==> src/rtl/serial_adder.sv <==
// Multi-cycle adder/subtractor: resolves DIGIT bits per clock through a registered
// ripple carry and reports sum, carry-out and signed overflow with a done pulse.
module serial_adder #(
  parameter int WIDTH = 8,
  parameter int DIGIT = 1
) (
  input  logic             clk,
  input  logic             rst_n,
  input  logic             start,
  input  logic             sub,
  input  logic [WIDTH-1:0] a,
  input  logic [WIDTH-1:0] b,
  input  logic             cin,
  output logic             busy,
  output logic             done,
  output logic [WIDTH-1:0] sum,
  output logic             cout,
  output logic             ovf
);

  localparam int C  = WIDTH / DIGIT;
  localparam int CW = (C > 1) ? $clog2(C) : 1;
  localparam logic [CW-1:0] CNT_LAST = CW'(C - 1);

  typedef enum logic [1:0] {IDLE, RUN, DONE} state_e;

  state_e           state_q, state_d;
  logic [WIDTH-1:0] a_sh_q, a_sh_d;
  logic [WIDTH-1:0] b_sh_q, b_sh_d;
  logic [WIDTH-1:0] res_q, res_d;
  logic             carry_q, carry_d;
  logic [CW-1:0]    cnt_q, cnt_d;
  logic             busy_q, busy_d;
  logic             done_q, done_d;
  logic [WIDTH-1:0] sum_q, sum_d;
  logic             cout_q, cout_d;
  logic             ovf_q, ovf_d;

  logic [DIGIT:0]   digit_sum;
  logic [WIDTH-1:0] res_next;
  logic             msb_cin;

  always_comb begin
    digit_sum = {1'b0, a_sh_q[DIGIT-1:0]} + {1'b0, b_sh_q[DIGIT-1:0]}
              + (DIGIT+1)'(carry_q);
    // New digit enters at the top so after C shifts the LSB digit sits at bit 0.
    res_next  = (res_q >> DIGIT) | (WIDTH'(digit_sum[DIGIT-1:0]) << (WIDTH - DIGIT));
    // Carry into the top column recovered from its sum bit and operand bits.
    msb_cin   = a_sh_q[DIGIT-1] ^ b_sh_q[DIGIT-1] ^ digit_sum[DIGIT-1];
  end

  always_comb begin
    // NOTE: every signal gets a default here so no path leaves it unassigned and infers a latch.
    state_d = state_q;
    a_sh_d  = a_sh_q;
    b_sh_d  = b_sh_q;
    res_d   = res_q;
    carry_d = carry_q;
    cnt_d   = cnt_q;
    sum_d   = sum_q;
    cout_d  = cout_q;
    ovf_d   = ovf_q;

    if (state_q == RUN) begin
      a_sh_d  = a_sh_q >> DIGIT;
      b_sh_d  = b_sh_q >> DIGIT;
      res_d   = res_next;
      carry_d = digit_sum[DIGIT];
      cnt_d   = cnt_q + CW'(1);
      if (cnt_q == CNT_LAST) begin
        state_d = DONE;
        sum_d   = res_next;
        cout_d  = digit_sum[DIGIT];
        ovf_d   = msb_cin ^ digit_sum[DIGIT];
      end
    end else if (start) begin
      // Subtract is a + ~b + 1, so cin is replaced by the forced carry.
      state_d = RUN;
      a_sh_d  = a;
      b_sh_d  = sub ? ~b : b;
      carry_d = sub | cin;
      cnt_d   = '0;
    end else begin
      state_d = IDLE;
    end

    busy_d = (state_d == RUN);
    done_d = (state_d == DONE);
  end

  always_ff @(posedge clk or negedge rst_n) begin
    // NOTE: the shift registers are reset too, so an abandoned operation leaves nothing behind.
    if (!rst_n) begin
      state_q <= IDLE;
      a_sh_q  <= '0;
      b_sh_q  <= '0;
      res_q   <= '0;
      carry_q <= 1'b0;
      cnt_q   <= '0;
      busy_q  <= 1'b0;
      done_q  <= 1'b0;
      sum_q   <= '0;
      cout_q  <= 1'b0;
      ovf_q   <= 1'b0;
    end else begin
      // NOTE: non-blocking assignments keep every flop sampling pre-edge values.
      state_q <= state_d;
      a_sh_q  <= a_sh_d;
      b_sh_q  <= b_sh_d;
      res_q   <= res_d;
      carry_q <= carry_d;
      cnt_q   <= cnt_d;
      busy_q  <= busy_d;
      done_q  <= done_d;
      sum_q   <= sum_d;
      cout_q  <= cout_d;
      ovf_q   <= ovf_d;
    end
  end

  assign busy = busy_q;
  assign done = done_q;
  assign sum  = sum_q;
  assign cout = cout_q;
  assign ovf  = ovf_q;

endmodule

==> config.mk <==
export PLATFORM = ihp-sg13g2
export DESIGN_NAME = serial_adder
export DESIGN_NICKNAME = d
export VERILOG_FILES = /design/src/rtl/serial_adder.sv
export SDC_FILE = /design/constraint.sdc
export NUM_CORES = 1
export LEC_CHECK = 0
export BUFFER_PORTS_ARGS = -buffer_cell sg13g2_buf_2
export CAP_MARGIN = 10
export CORE_MARGIN = 20
export CORE_UTILIZATION = 55
export CTS_CLUSTER_SIZE = 8
export DETAILED_ROUTE_END_ITERATION = 6
export HOLD_SLACK_MARGIN = 0.06
export PLACE_DENSITY = 0.81
export SETUP_SLACK_MARGIN = 0.3
export SLEW_MARGIN = 20
export SYNTH_ARGS = -nofsm -noshare
export SYNTH_HDL_FRONTEND = slang
export SYNTH_SLANG_ARGS = --single-unit
==> constraint.sdc <==
create_clock -name clk -period 1.1 [get_ports clk]
set_input_delay 0.22 -clock clk [delete_from_list [all_inputs] [get_ports clk]]
set_output_delay 0.22 -clock clk [all_outputs]
set_load 0.05 [all_outputs]
---- After elaboration in Yosys (flattened, before gate mapping) ----
Index checks and enable logic that the tools add are counted.
Widths: inputs -> output; s select.
word-level totals
  logic and storage cells ................. 38
  flip-flop bits (word level) ............. 42
operators by class
  bitwise gates (word level) .............. 6
  muxes and demuxes ....................... 12
  reduce and logical (&&, ||, !) cells .... 2
  equal/unequal tests ..................... 4
  $add $sub $neg .......................... 3
operators with widths
  operator             number
  $mux 8               5
  $not 8->8            1
  $or 7x8->8           1
  $mux 3               2
  $eq 2x1->1 const B   2
  $mux 2               2
  $add 3x1->3 const B  1
  $eq 3x3->1 const B   1
  $mux 1               3
  $xor 1x1->1          3
  $add 1x1->2          1
  $add 2x1->2          1
  $eq 2x2->1 const B   1
  $reduce_and 2->1     1
  $reduce_bool 2->1    1
  $or 1x1->1           1

---- Logic depth before layout (Yosys ltp) ----
Gate-level depths: netlist of run 1.
  word-level depth ........................ 4
  mapped depth ............................ 5
  depth with buffers taken out ............ 3

---- Worst setup path after synthesis of run 1 ----
No wires, ideal clock.
  path type ............................... reg-to-reg
  start ................................... reg, netlist name done
  end ..................................... reg cout_q (netlist: cout)
  data required time ...................... 977 ps
  path slack .............................. 95 ps
  arrival time ............................ 882 ps
  stages on the path, launching flop included .. 5
  path buffers ............................ 1
  period minus slack after synthesis ...... 1,005 ps
  setup time .............................. 123 ps
  cells stage by stage .................... dfrbpq_1 nand2b_2 nor3_2 buf_8 mux2_1
RTL lines
  element               line  RTL
  end signal, assigned  116   cout_q <= cout_d;
  end, declared         36    logic cout_q, cout_d;

==> flow_summary.yaml, run 1 <==
status:
  status: "finished, final reports clean"
worst_setup_path:
  crit_fanout: 3
  crit_buf_inv: 1
  critPathTopFamily: "simple AND/OR/NAND/NOR gates"
  endpoint_kind: "flip-flop"
  crit_slowest_cell: "dfrbpq_2"
  required_ns: 1.21
  path_cells: "nand2b_2 -> nor3_2 -> buf_1 -> mux2_1"
  cpPeakStageDelay_ns: 0.19
  start_kind: "flip-flop"
  path_class: "reg -> reg"
  arrival_ns: 0.97
global_route:
  antenna_found_initial: 0
  first_global_vias: 1345
  track_usage_pct: 5.66
  grt_max_degree: 9
  overflow: 0
  grt_pass1_wl_um: 8550
synthesis:
  synth-simple-area-share_pct: 9.65
  synth.area.mux_share_pct: 13.9
  syn-instance-count: 156
  synth_top_cell_area_share_pct: 58.7
  yosysSeqAreaShare_pct: 58.7
  synthTopCellsByArea: "dfrbpq_1, mux2_1, a21oi_1"
  ys_ff_latch: 39
  synth_compound_area_share_pct: 9.04
  synth_top_cell_by_area: "dfrbpq_1"
  syn_nets: 177
  synthDistinctLibCells: 22
  avgSynthCellArea_um2: 20.9
  synth_comb_area_leader: "multiplexers"
  yosysMostFrequentCell: "dfrbpq_1"
  synth_top_flop_cell: "dfrbpq_1"
  synth_warnings: 1
  synth_xor_area_share_pct: 4.91
  syn_area_mm2: 0.00325
  netlist_top_cells_count: "dfrbpq_1, mux2_1, a21oi_1"
timing:
  finalSetupTns_ns: 0
  min_period_ns: 0.858
  finalSetupViolations: 0
  skew_ns: 0.00779
  max-slew-margin-rel_pct: 91.2
  hold_viol_final: 0
  timing.fmax_ghz: 1.17
  rsz0062_at_grt: "yes"
  post-route-period-util_pct: 78.0
  slew_viol_final: 0
  drv_fanout: 0
  setup_slack_ns: 0.242
  worst_pin_slew_ns: 0.222
power_and_ir_drop:
  p_per_area_mw_per_mm2: 1410
  ir_drop_mv: 7.37
  p_leak_nw: 120
  p_total_mw: 5.74
clocking:
  clkSlewWorstSetupHoldPaths_ns: 0.04
  worstSkewPairLatency_ns: 0.22
  clockRootBuffer: "buf_4"
  cts_sinks: 39
  numCtsBuffers: 9
  clock_path_buffers: 2
  cts_tree: "done"
  cts_hold_buf: 0
  htree_levels: 3
cells_and_area:
  multi_input_comb_area_mm2: 0.00123
  finalNetCount: 239
  syn2layout_area_growth_pct: 25.0
  final_cell_area_mm2: 0.00407
  num-fill-cells: 240
  drive_above_1_share_pct: 26.5
  n_antenna_cell: 0
  seq_area_mm2: 0.00192
routing:
  first_pass_iters: 4
  wl_metal2_um: 3150
  detailroute.via_count: 1291
  wl_metal4_um: 58
  wl_um: 5390
  detail_route.wl_per_cell_um: 24.2
  drt-initial-drc-count: 63
  metal3_length_um: 2190
  antenna_left: 0
  vias_per_cell: 5.79
  drc: 0
floorplan:
  start_util_pct: 59.4
  die_h_um: 117
  top_level_ports: 33
  die_width_um: 117
  core.rowCount: 19
  core_mm2: 0.00548
  num_tap_cells: 0
  die-area_mm2: 0.0137
job:
  cap_violations: 0
place:
  gp_congestion: 0.514
  place_hpwl_um: 4060
  placed_area_mm2: 0.00361
  port_buffers: 32
  preCtsSetupSlack_ns: 0.102
hold_path:
  hold_path.class: "in -> reg"
[report_power, final]
group	total, mW	internal, mW	switching, mW
Sequential	3.10	2.81	0.285
Clock	0.688	0.363	0.324
Combinational	1.96	1.09	0.866
Total	5.74	4.27	1.47
[cells by family (layout without fill, tap and decap cells)]
group,after synthesis,in the layout
flip-flops,39,39
AND/OR/NAND/NOR,37,37
AO/OA/AOI/OAI,32,32
multiplexers,25,25
buffers and inverters,12,79
XOR/XNOR,11,11
[routing by layer]
metal | vias up | GRT usage (%) | share of wire (%)
Metal2 | 585 | 14.8 | 58
Metal1 | 692 | - | -
Metal4 | 0 | 0.103 | 1.1
Metal3 | 14 | 8.54 | 41
Metal5 | - | 0 | 0
[worst reg2reg max path, stage delays in order (launching register included)]
cell,delay (ns)
dfrbpq_2,0.19
nand2b_2,0.12
nor3_2,0.14
buf_1,0.13
mux2_1,0.17
[layout make-up]
class                   instances  area share [%]
clock buffers                  15            4.28
clock inverters                 1           0.134
inverters                       2           0.268
multi-input cells             105            30.3
flip-flops and latches         39            47.2
repair buffers                 61            17.8
[through the flow]
step	hold WS (ns)	cells	util (%)
after CTS	0.165	221	71.0
after global routing	0.152	223	74.2
after detailed placement	0.281	200	65.9
after floorplan	0.260	156	-
final	0.167	223	74.2
after global placement	0.272	200	65.9
[layout by cell type (no fill, tap or decap), drive strengths merged]
master,count
nor2b,1
mux2,25
nand2,10
nor3,2
a21o,1
a21oi,20
xor2,1
nand3,2
and2,7
nand3b,1
xnor2,10
dfrbpq,39
buf,76
o21ai,11
nor2,11
inv,3
nand2b,3
[path summary, 6_finish.rpt]
| check | slack (ns) | to | startpoint | cells after the start |
|---|---|---|---|---|
| setup / recovery | 0.24 | cout$_DFFE_PN0P_ | done$_DFF_PN0_ | 4 |
| hold / removal | 0.17 | a_sh_q[7]$_DFFE_PN0P_ | a[7] | 3 |
| setup reg to reg | 0.24 | cout$_DFFE_PN0P_ | done$_DFF_PN0_ | 4 |
| hold reg to reg | 0.29 | a_sh_q[6]$_DFFE_PN0P_ | a_sh_q[7]$_DFFE_PN0P_ | 2 |
| max in group asynchronous | 0.57 | b_sh_q[2]$_DFFE_PN0P_ | rst_n | 2 |
| min in group asynchronous | 0.23 | b_sh_q[7]$_DFFE_PN0P_ | rst_n | 1 |
[timing repair]
action                     4_1_cts  5_1_grt
pin swaps                        1        1
setup buffers                    5        2
gates cloned                     0        0
gates resized for setup         14       24
setup endpoints to repair       38       43
[state kept, by name, indices dropped and copies added (netlist names)]
register  cells
carry_q       1
sum           8
cnt_q         3
cout          1
ovf           1
a_sh_q        8
done          1
res_q         7
state_q       1
b_sh_q        8
No activity file was read; power rests on OpenSTA's default activity.
==> run 2: changes to the inputs <==
- clock period: 1.1 -> 0.8 ns (I/O delays scaled with it)
==> flow_summary.yaml, run 2 (same netlist as run 1, synthesis figures left out) <==
status:
  status: "finished, violations left"
  violations: "setup timing"
worst_setup_path:
  start_kind: "flip-flop"
  r2r_slack_ns: -0.03
  cpPeakStageDelay_ns: 0.18
  crit_slowest_cell: "dfrbpq_2"
  path_cells: "nand2b_2 -> nor3_2 -> buf_2 -> mux2_1"
  required_ns: 0.90
  endpoint_kind: "flip-flop"
  crit_fanout: 5
  r2r-end: "cout$_DFFE_PN0P_"
  reg2reg_depth: 4
  path_class: "reg -> reg"
  r2r-start: "done$_DFF_PN0_"
  arrival_ns: 0.94
global_route:
  first_global_vias: 1392
  grt_max_degree: 9
  overflow: 0
  antenna_found_initial: 0
  track_usage_pct: 5.66
  grt_pass1_wl_um: 8550
cells_and_area:
  final_cell_area_mm2: 0.00436
  final_common_cell: "dfrbpq_1"
  syn2layout_area_growth_pct: 33.9
  n_antenna_cell: 0
  final_core_util_pct: 79.5
  drive_above_1_share_pct: 33.6
  finalNetCount: 252
  final_cell_mix: "dfrbpq_1, buf_2, buf_1, mux2_1, buf_8"
power_and_ir_drop:
  power_frac_seq_pct: 51.6
  p_int_mw: 6.17
  p_comb_share_pct: 37.2
  p_sw_mw: 2.09
  p_total_mw: 8.27
  ir_drop_mv: 10.3
  p_sw_share_pct: 25.3
  p_per_area_mw_per_mm2: 1900
  p_leak_nw: 112
  p_clk_share_pct: 11.2
hold_path:
  hold_path.class: "in -> reg"
  min_from: "a[7]"
  hold_end: "a_sh_q[7]$_DFFE_PN0P_"
  whs_path_depth: 3
routing:
  detail_route.wl_per_cell_um: 23.4
  detailroute.via_count: 1309
  first_pass_iters: 4
  antenna_left: 0
  drc: 0
  drt-initial-drc-count: 41
  vias_per_cell: 5.57
  wl_um: 5510
clocking:
  clkSlewWorstSetupHoldPaths_ns: 0.04
  numCtsBuffers: 9
  cts_tree: "done"
  clock_path_buffers: 2
  htree_levels: 3
  clockRootBuffer: "buf_4"
  cts_sinks: 39
  worstSkewPairLatency_ns: 0.22
  cts_hold_buf: 0
timing:
  setup_slack_ns: -0.0330
  max-slew-margin-rel_pct: 91.6
  rsz0062_at_grt: "yes"
  timing.fmax_ghz: 1.20
  holdWs_ns: 0.103
  slew_viol_final: 0
  skew_ns: 0.00383
  drv_fanout: 0
  finalSetupViolations: 18
  hold_viol_final: 0
  worst_pin_slew_ns: 0.210
  min_period_ns: 0.833
  post-route-period-util_pct: 104
floorplan:
  start_util_pct: 59.4
  die_h_um: 117
  num_tap_cells: 0
  core_mm2: 0.00548
  die-area_mm2: 0.0137
  core.rowCount: 19
  top_level_ports: 33
  die_width_um: 117
place:
  gp_congestion: 0.506
  port_buffers: 32
  placed_area_mm2: 0.00382
  preCtsSetupSlack_ns: -0.0112
  place_hpwl_um: 4090
job:
  cap_violations: 0
[run 2: cell count changes in the layout (fill, tap and decap cells not counted), sizes merged]
cell,change
buf,+12
[run 2: per-layer routing]
layer	up-vias	routed length, um	global-route usage (%)
Metal1	719	-	-
Metal2	581	3170	14.7
Metal3	9	2300	8.75
Metal4	0	32	0
Metal5	-	0	0
[run 2: cell type report]
class	instances	area (um^2)
Sequential cell	39	1930
Multi-Input combinational cell	105	1240
Fill cell	208	1120
Timing Repair Buffer	74	1000
Clock buffer	14	167
Inverter	2	10.9
Clock inverter	1	5.44
[run 2: per-stage QoR]
step,std cells,setup TNS [ns]
finish,235,-0.261
global route,235,-1.22
CTS,231,-0.103
detailed placement,207,-0.0297
global placement,207,0
floorplan,156,-1.41
[run 2: how the worst max path moves through the flow]
stage / from / to / slack, ns / depth (start not counted)
2_1_floorplan: done$_DFF_PN0_ / cout$_DFFE_PN0P_ / -0.11 / 4
3_3_place_gp: cnt_q[0]$_DFFE_PN0P_ / ovf$_DFFE_PN0P_ / 0.009 / 4
3_5_place_dp: done$_DFF_PN0_ / sum[1]$_DFFE_PN0P_ / -0.01 / 4
4_1_cts: done$_DFF_PN0_ / sum[1]$_DFFE_PN0P_ / -0.02 / 4
5_1_grt: done$_DFF_PN0_ / sum[7]$_DFFE_PN0P_ / -0.06 / 4
6_report: done$_DFF_PN0_ / cout$_DFFE_PN0P_ / -0.03 / 4
[run 2: worst max-delay path: cells and delay by family, from the launching register on]
| kind | cells | cell delay, ns |
|---|---|---|
| mux | 1 | 0.17 |
| flops | 1 | 0.18 |
| simple gates | 2 | 0.22 |
| buf+inv | 1 | 0.14 |
[run 2: repair_timing]
action                     CTS  global route
setup endpoints to repair   51            51
setup buffers                9             4
gates resized for setup     35            13
[run 2: power groups by stage]
stage	clock (mW)	combinational [mW]	sequential, mW
after CTS	0.934	2.91	4.27
after global routing	1.01	3.25	4.35
final	0.927	3.08	4.27
after global placement	0	2.34	4.19
after detailed placement	0	2.41	4.21
after floorplan	0	1.26	4.58
==> run 3: changes to the inputs <==
- CORE_UTILIZATION: 55 -> 35
- PLACE_DENSITY: 0.81 -> not set
==> flow_summary.yaml, run 3 (same netlist as run 1, synthesis figures left out) <==
routing:
  first_pass_iters: 4
  antenna_left: 0
  wl_um: 5430
  drc: 0
  vias_per_cell: 5.26
  detail_route.wl_per_cell_um: 23.3
  drt-initial-drc-count: 55
  detailroute.via_count: 1225
timing:
  post-route-period-util_pct: 104
  setup_slack_ns: -0.0351
  rsz0062_at_grt: "yes"
  min_period_ns: 0.835
  finalSetupViolations: 10
  slew_viol_final: 0
  skew_ns: 0.00702
  hold_viol_final: 0
  drv_fanout: 0
  finalSetupTns_ns: -0.228
  timing.fmax_ghz: 1.20
  worst_pin_slew_ns: 0.168
  max-slew-margin-rel_pct: 93.3
hold_path:
  hold_path.class: "in -> reg"
  min_from: "a[7]"
  hold_end: "a_sh_q[7]$_DFFE_PN0P_"
  whs_path_depth: 3
worst_setup_path:
  arrival_ns: 0.94
  endpoint_kind: "flip-flop"
  reg2reg_depth: 4
  path_class: "reg -> reg"
  r2r_slack_ns: -0.04
  required_ns: 0.91
  r2r-start: "done$_DFF_PN0_"
  crit_fanout: 7
  r2r-end: "sum[2]$_DFFE_PN0P_"
  start_kind: "flip-flop"
global_route:
  overflow: 0
  first_global_vias: 1361
  grt_pass1_wl_um: 8560
  track_usage_pct: 4.39
  grt_max_degree: 9
  antenna_found_initial: 0
floorplan:
  core.rowCount: 24
  num_tap_cells: 0
  core_mm2: 0.00871
  start_util_pct: 37.4
  die_h_um: 136
  die-area_mm2: 0.0186
  top_level_ports: 33
  die_width_um: 136
cells_and_area:
  num-fill-cells: 478
  drive_above_1_share_pct: 33.9
  syn2layout_area_growth_pct: 33.6
  finalNetCount: 250
  final_cell_mix: "buf_2, dfrbpq_1, buf_1, mux2_1"
  n_antenna_cell: 0
  final_common_cell: "buf_2"
clocking:
  cts_sinks: 39
  clock_path_buffers: 2
  numCtsBuffers: 9
  worstSkewPairLatency_ns: 0.23
  cts_tree: "done"
  htree_levels: 3
  clkSlewWorstSetupHoldPaths_ns: 0.04
  clockRootBuffer: "buf_4"
power_and_ir_drop:
  p_per_area_mw_per_mm2: 1920
  p_leak_nw: 308
  ir_drop_mv: 12.6
job:
  cap_violations: 0
place:
  gp_congestion: 0.531
  preCtsSetupSlack_ns: -0.0155
  port_buffers: 32
  place_hpwl_um: 3910
status:
  violations: "setup timing"
  status: "finished, violations left"
-- run 3: how the worst max path moves through the flow --
stage | cells past startpoint | slack [ns] | end | start
2_1_floorplan | 4 | -0.11 | cout$_DFFE_PN0P_ | done$_DFF_PN0_
3_3_place_gp | 4 | -0.0002 | sum[0]$_DFFE_PN0P_ | done$_DFF_PN0_
3_5_place_dp | 4 | -0.02 | sum[2]$_DFFE_PN0P_ | done$_DFF_PN0_
4_1_cts | 4 | -0.02 | sum[2]$_DFFE_PN0P_ | done$_DFF_PN0_
5_1_grt | 4 | -0.08 | sum[2]$_DFFE_PN0P_ | done$_DFF_PN0_
6_report | 4 | -0.04 | sum[2]$_DFFE_PN0P_ | done$_DFF_PN0_
-- run 3: where the power goes --
part           internal (mW)  switching, mW
Sequential              3.90          0.382
Clock                  0.486          0.454
Combinational           1.87           1.25
Total                   6.25           2.09
-- run 3: final cells by class --
| cell class | instances | area (um^2) | area share (%) |
|---|---|---|---|
| Sequential cell | 39 | 1930 | 44.5 |
| Inverter | 2 | 10.9 | 0.250 |
| Clock inverter | 1 | 5.44 | 0.125 |
| Timing Repair Buffer | 72 | 991 | 22.8 |
| Clock buffer | 14 | 167 | 3.84 |
| Multi-Input combinational cell | 105 | 1240 | 28.5 |
-- run 3: what timing repair did --
action | in CTS | in global routing
setup buffers | 11 | 2
hold buffers | 0 | 0
endpoints found under the setup margin | 51 | 51
gates cloned | 0 | 0
resized for setup | 47 | 2
pin swaps | 0 | 2
-- run 3: worst max-delay path, cell delays in order (launching register included) --
cell	delay [ns]
dfrbpq_2	0.19
nand2b_2	0.12
nor3_2	0.10
buf_4	0.15
mux2_1	0.16
-- run 3: per-stage QoR --
stage	utilization [%]	hold slack (ns)	instance area (um^2)	instances	total power, mW
2_1_floorplan	-	0.257	3270	156	5.84
3_3_place_gp	42.9	0.271	3740	205	6.48
3_5_place_dp	42.9	0.274	3740	205	6.54
4_1_cts	49.7	0.0807	4330	231	8.35
5_1_grt	49.9	0.0657	4350	233	8.73
6_report	49.9	0.0941	4350	233	8.34
-- run 3: layer usage --
metal | share of wire [%] | up-vias | wire, um | global-route usage [%]
Metal5 | 0 | - | 0 | 0
Metal4 | 0.87 | 0 | 47 | 0
Metal3 | 45 | 4 | 2460 | 7.26
Metal2 | 54 | 506 | 2920 | 10.7
Metal1 | - | 715 | - | -
